`config.mk`:
```
export PLATFORM = ihp-sg13g2
export DESIGN_NAME = panel_mode_ctrl
export DESIGN_NICKNAME = d
export VERILOG_FILES = /design/src/rtl/panel_mode_ctrl.sv
export SDC_FILE = /design/constraint.sdc
export NUM_CORES = 1
export LEC_CHECK = 0
export BUFFER_PORTS_ARGS = -buffer_cell sg13g2_buf_4
export CAP_MARGIN = 20
export CELL_PAD_IN_SITES_DETAIL_PLACEMENT = 0
export CELL_PAD_IN_SITES_GLOBAL_PLACEMENT = 1
export CORE_AREA = 24 24 145 148
export DETAILED_ROUTE_END_ITERATION = 16
export DIE_AREA = 0 0 169 172
export GPL_TIMING_DRIVEN = 1
export PLACE_DENSITY = 0.82
export SLEW_MARGIN = 20
export SYNTH_ARGS = -nofsm -noshare
export SYNTH_HDL_FRONTEND = slang
export SYNTH_SLANG_ARGS = --single-unit
```
`constraint.sdc`:
```
create_clock -name clk -period 1.4 [get_ports clk]
set_input_delay 0.14 -clock clk [delete_from_list [all_inputs] [get_ports clk]]
set_output_delay 0.14 -clock clk [all_outputs]
set_load 0.01 [all_outputs]
```
`src/rtl/panel_mode_ctrl.sv`:
```
// Front-panel mode sequencer: synchronises the switches, walks the IN/CHECK
// memory sequences and hands the memory port to the CPU in RUN. Build with
// PANEL_VERIFY_EN to add read-after-write verification and verify_err.
module panel_mode_ctrl #(
    parameter int ADDR_W      = 16,
    parameter int DATA_W      = 8,
    parameter int SYNC_STAGES = 2
) (
    input  logic              clk,
    input  logic              rst,
    input  logic [1:0]        mode_sel,
    input  logic [ADDR_W-1:0] sw_addr,
    input  logic [DATA_W-1:0] sw_data,
    input  logic              btn_step,
    input  logic [DATA_W-1:0] mem_rdata,
    output logic [1:0]        CPUstate,
    output logic              panel_sel,
    output logic [ADDR_W-1:0] panel_addr,
    output logic [DATA_W-1:0] panel_wdata,
    output logic              panel_we,
    output logic              panel_re,
    output logic [ADDR_W-1:0] disp_addr,
    output logic [DATA_W-1:0] disp_data,
`ifdef PANEL_VERIFY_EN
    output logic              verify_err,
`endif
    output logic              run_start
);

    localparam int SYNC_W = DATA_W + 3;

    localparam logic [1:0] M_IDLE  = 2'b00;
    localparam logic [1:0] M_IN    = 2'b01;
    localparam logic [1:0] M_CHECK = 2'b10;
    localparam logic [1:0] M_RUN   = 2'b11;

    typedef enum logic [3:0] {
        S_IDLE,
        S_IN_RDY,
        S_IN_WR,
        S_IN_INC,
        S_CHK_RD,
        S_CHK_RDY,
        S_RUN
`ifdef PANEL_VERIFY_EN
        , S_IN_VRD,
        S_IN_VCMP
`endif
    } state_t;

    state_t state_reg, state_next;

    // All asynchronous switch inputs share one shift chain: {mode, data, button}
    logic [SYNC_STAGES-1:0][SYNC_W-1:0] sync_reg;
    logic [SYNC_W-1:0]                  sync_out;
    logic [1:0]                         mode_sync;
    logic [DATA_W-1:0]                  data_sync;
    logic                               btn_sync;
    logic                               btn_prev_reg;
    logic                               step_evt;
    logic                               mode_chg;

    logic [ADDR_W-1:0] panel_addr_reg;
    logic [DATA_W-1:0] panel_wdata_reg;
    logic [ADDR_W-1:0] disp_addr_reg;
    logic [DATA_W-1:0] disp_data_reg;
    logic              run_start_reg;
    logic              enter_in;
    logic              enter_chk;

    always_ff @(posedge clk or negedge rst) begin
        if (!rst) begin
            sync_reg     <= '0;
            btn_prev_reg <= 1'b0;
        end else begin
            sync_reg     <= {sync_reg[SYNC_STAGES-2:0], {mode_sel, sw_data, btn_step}};
            btn_prev_reg <= btn_sync;
        end
    end

    assign sync_out  = sync_reg[SYNC_STAGES-1];
    assign mode_sync = sync_out[SYNC_W-1 -: 2];
    assign data_sync = sync_out[DATA_W:1];
    assign btn_sync  = sync_out[0];
    assign step_evt  = btn_sync & ~btn_prev_reg;
    assign mode_chg  = (mode_sync != CPUstate);

    function automatic state_t entry_state(input logic [1:0] mode);
        case (mode)
            M_IN:    entry_state = S_IN_RDY;
            M_CHECK: entry_state = S_CHK_RD;
            M_RUN:   entry_state = S_RUN;
            default: entry_state = S_IDLE;
        endcase
    endfunction

    // State register
    always_ff @(posedge clk or negedge rst) begin
        if (!rst) begin
            state_reg <= S_IDLE;
        end else begin
            state_reg <= state_next;
        end
    end

    // Next-state logic; mode requests are only honoured in the waiting states
    always_comb begin
        state_next = state_reg;
        case (state_reg)
            S_IDLE, S_RUN: begin
                if (mode_chg) state_next = entry_state(mode_sync);
            end
            S_IN_RDY: begin
                if (mode_chg)      state_next = entry_state(mode_sync);
                else if (step_evt) state_next = S_IN_WR;
            end
`ifdef PANEL_VERIFY_EN
            S_IN_WR:   state_next = S_IN_VRD;
            S_IN_VRD:  state_next = S_IN_VCMP;
            S_IN_VCMP: state_next = S_IN_INC;
`else
            S_IN_WR:   state_next = S_IN_INC;
`endif
            S_IN_INC:  state_next = S_IN_RDY;
            S_CHK_RD:  state_next = S_CHK_RDY;
            S_CHK_RDY: begin
                if (mode_chg)      state_next = entry_state(mode_sync);
                else if (step_evt) state_next = S_CHK_RD;
            end
            default: state_next = S_IDLE;
        endcase
    end

    // Outputs decoded from the state register
    always_comb begin
        CPUstate  = M_IDLE;
        panel_we  = 1'b0;
        panel_re  = 1'b0;
        panel_sel = 1'b1;
        case (state_reg)
            S_IN_RDY, S_IN_INC: CPUstate = M_IN;
            S_IN_WR: begin
                CPUstate = M_IN;
                panel_we = 1'b1;
            end
`ifdef PANEL_VERIFY_EN
            S_IN_VRD: begin
                CPUstate = M_IN;
                panel_re = 1'b1;
            end
            S_IN_VCMP: CPUstate = M_IN;
`endif
            S_CHK_RD, S_CHK_RDY: begin
                CPUstate = M_CHECK;
                panel_re = 1'b1;
            end
            S_RUN: begin
                CPUstate  = M_RUN;
                panel_sel = 1'b0;
            end
            default: CPUstate = M_IDLE;
        endcase
    end

    // Mode entry is detected as a transition into an entry state from another mode
    assign enter_in  = (state_next == S_IN_RDY) && (CPUstate != M_IN);
    assign enter_chk = (state_next == S_CHK_RD) && (CPUstate != M_CHECK);

    always_ff @(posedge clk or negedge rst) begin
        if (!rst) begin
            panel_addr_reg  <= '0;
            panel_wdata_reg <= '0;
            disp_addr_reg   <= '0;
            disp_data_reg   <= '0;
            run_start_reg   <= 1'b0;
        end else begin
            run_start_reg <= (state_next == S_RUN) && (state_reg != S_RUN);

            if (enter_in || enter_chk) begin
                panel_addr_reg <= sw_addr;
            end else if (state_reg == S_IN_INC ||
                         (state_reg == S_CHK_RDY && state_next == S_CHK_RD)) begin
                panel_addr_reg <= panel_addr_reg + ADDR_W'(1);
            end

            if (state_reg == S_IN_RDY && state_next == S_IN_WR) begin
                panel_wdata_reg <= data_sync;
            end

            case (state_reg)
                S_IN_WR: begin
                    disp_addr_reg <= panel_addr_reg;
                    disp_data_reg <= panel_wdata_reg;
                end
                S_CHK_RD:  disp_addr_reg <= panel_addr_reg;
                S_CHK_RDY: disp_data_reg <= mem_rdata;
                default: ;
            endcase
        end
    end

`ifdef PANEL_VERIFY_EN
    logic verify_err_reg;

    // Sticky until the operator re-enters IN mode
    always_ff @(posedge clk or negedge rst) begin
        if (!rst) begin
            verify_err_reg <= 1'b0;
        end else if (enter_in) begin
            verify_err_reg <= 1'b0;
        end else if (state_reg == S_IN_VCMP && mem_rdata != panel_wdata_reg) begin
            verify_err_reg <= 1'b1;
        end
    end

    assign verify_err = verify_err_reg;
`endif

    assign panel_addr  = panel_addr_reg;
    assign panel_wdata = panel_wdata_reg;
    assign disp_addr   = disp_addr_reg;
    assign disp_data   = disp_data_reg;
    assign run_start   = run_start_reg;

endmodule

```
==> flow_metrics.py <==
metrics = {
    "place": {
        "placedInstanceArea_um2": 7570,
        "place_worst_setup_slack_ns": 0.154,
        "port_buffers": 90,
        "hpwl_mm": 9.72,
        "routabilityCongestion": 0.494,
        "post-place-cells": 425,
    },
    "die": {
        "fp.dieH_um": 172,
        "io_pins": 91,
        "fp-row-count": 32,
        "die-area_um2": 29100,
        "taps": 0,
        "start_util_pct": 42.0,
        "coreArea_um2": 14600,
        "die_w_um": 169,
    },
    "timing": {
        "setup_ws_ns": 0.0947,
        "finalSetupTns_ns": 0,
        "period_share_pct": 93.2,
        "clock.fmax_mhz": 766,
        "hold_viol": 0,
        "tightest_slew_ns": 0.228,
        "setup-violations-final": 0,
        "slew_headroom_pct": 90.9,
        "slew_viol_final": 0,
        "drv_fanout": 1,
        "final.min_clock_period_ns": 1.31,
        "whs_ns": 0.103,
        "finClkSkew_ns": 0.00405,
    },
    "pwr": {
        "p_leak_nw": 456,
        "powerDensity_nw_per_um2": 1030,
        "ir_worst_vdd_v": 0.0191,
        "finalPower_mw": 8.79,
    },
    "synthesis": {
        "synth_commonest_cells": "75 x dfrbpq_1, 30 x a21oi_1, 27 x a22oi_1, 25 x mux2_1, 24 x nor2_1",
        "synthCells": 311,
        "synth_top_area_share_pct": 59.7,
        "synth_cell_types": 30,
        "yosys_warnings": 1,
        "synth.yosys.seq_area_share_pct": 59.7,
        "synth_nets": 348,
        "post-synth-top-count-cell": "dfrbpq_1",
        "yosys-top-cells-area": "dfrbpq_1 60%, mux2_1 7.4%, a22oi_1 4.8%",
        "syn_area_um2": 6150,
        "synth_ff_type": "dfrbpq_1",
        "synth_largest_area_cell": "dfrbpq_1",
        "synth-seq-cells": 75,
        "avgSynthCellArea_um2": 19.8,
    },
    "clocking": {
        "cts-buffers-inserted": 17,
        "clk_pin_slew_ns": 0.03,
        "cts_tree": "built",
        "clk_latency_ns": 0.33,
        "htreeDepth": 4,
        "clock_path_buffers": 2,
        "root_buffer": "buf_4",
        "clock_sinks": 75,
    },
    "cells_and_area": {
        "register_area_um2": 3680,
        "area_growth_pct": 38.2,
        "utilization_pct": 58.1,
        "diodes": 0,
        "final_cell_count_no_fill": 479,
        "drive_above_1_share_pct": 25.9,
        "fin_area_um2": 8500,
        "multi_input_area_um2": 2140,
        "fin_nets": 513,
        "fillers": 742,
    },
    "routing": {
        "drc": 0,
        "top_layer": "Metal4",
        "wl_metal4_um": 130,
        "drt_wl_total_mm": 12.5,
        "drtPass1Iterations": 4,
        "vias": 2727,
        "routedWlPerCell_um": 26.1,
        "postRouteAntennaNets": 0,
        "vias_per_cell": 5.69,
        "wl_metal2_mm": 7.13,
        "drt_iter0_markers": 130,
        "wl_metal3_mm": 5.26,
    },
    "hold_path": {
        "whs_path_depth": 5,
        "min_from": "mem_rdata[5]",
        "hold_class": "input pin to register",
    },
    "worst_setup_path": {
        "crit_chain": "buf_4, buf_2, and2_1, nor2_1, buf_4",
        "start_kind": "register",
        "worst-r2r-cell-count": 8,
        "critPathLaunch": "state_reg[0]",
        "arrival_ns": 1.17,
        "endpoint_kind": "output port",
        "crit_cells": 5,
        "crit_path_top_delay_cell": "dfrbpq_2",
        "r2r_start": "state_reg[1]",
        "cpPeakStageDelay_ns": 0.23,
        "cp_num_buf_inv": 3,
        "crit_type": "register to output port",
        "cp_max_fo": 8,
        "critical-path-top-delay-family": "buffers and inverters",
        "crit_top_cell": "buf_4",
        "critPathRequiredTime_ns": 1.26,
    },
    "run_status": {
        "violations": "max-fanout violations",
        "outcome": "finished with violations",
    },
    "job": {
        "maxCapViolations": 0,
    },
    "global_routing": {
        "antenna_found_initial": 0,
        "grt_usage_pct": 6.03,
        "first_global_vias": 2852,
        "grt_first_pass_wirelength_mm": 19.6,
        "overflow": 0,
        "grt_max_degree": 17,
    },
}
==> layout make-up <==
type                            instances  share of cell area [%]
Clock inverter                          5                   0.320
Sequential cell                        75                    43.2
Inverter                               22                    1.41
Timing Repair Buffer                  167                    25.3
Clock buffer                           17                    4.61
Multi-Input combinational cell        193                    25.1
==> report_power, final <==
group	total [mW]	internal [mW]	switching [mW]
Sequential	4.36	3.89	0.472
Combinational	2.99	1.66	1.33
Clock	1.43	0.870	0.559
==> worst register-to-register path, stage delays in order, from the launching register on <==
cell and delay, ns:
dfrbpq_1 0.24, buf_1 0.14, nand3b_1 0.16, o21ai_1 0.09
a22oi_1 0.11, buf_2 0.13, buf_1 0.15, nor2_1 0.08
a21oi_1 0.04
==> cells in the final DEF (no fill, tap or decap), drive strengths merged <==
master,n
buf,156
dfrbpq,75
a21oi,30
dlygate4sd3,28
inv,27
a22oi,27
mux2,25
nor2,25
o21ai,15
xnor2,14
nand2b,10
nand4,9
and2,7
nand2,7
nor2b,7
nand3,4
and3,3
and4,3
nand3b,1
or2,1
nor3,1
xor2,1
a21o,1
a221oi,1
nor4,1
==> what timing repair did <==
| item | CTS | global route |
|---|---|---|
| setup buffers | 0 | 4 |
| resized for setup | 4 | 4 |
| pin swaps | 0 | 0 |
| hold buffers | 27 | 1 |
| endpoints found under the setup margin | 2 | 11 |
| endpoints found under the hold margin | 27 | 1 |
==> cells by family (layout without fill, tap and decap cells) <==
group,after synthesis,in the layout,synth area share [%]
and+or+nand+nor,79,79,11.9
buffers and inverters,43,211,5.58
xor gates and xnor gates,15,15,3.54
AOI/OAI and AO/OA,74,74,11.8
muxes,25,25,7.38
DFF,75,75,59.7
==> routing by layer <==
metal	vias to the layer above	GRT usage [%]
Metal1	1475	-
Metal4	0	0
Metal3	22	9.04
Metal5	-	0
Metal2	1230	15.9
==> final timing paths <==
path / endpoint / slack [ns]
max: CPUstate[0] / 0.09
min: disp_data[5] / 0.10
max reg2reg: panel_addr[8] / 0.14
min reg2reg: sync_out[0] / 0.19
max in group asynchronous: panel_addr[13] / 0.54
min in group asynchronous: panel_addr[2] / 0.38
Power figures use the tool's default switching activity.
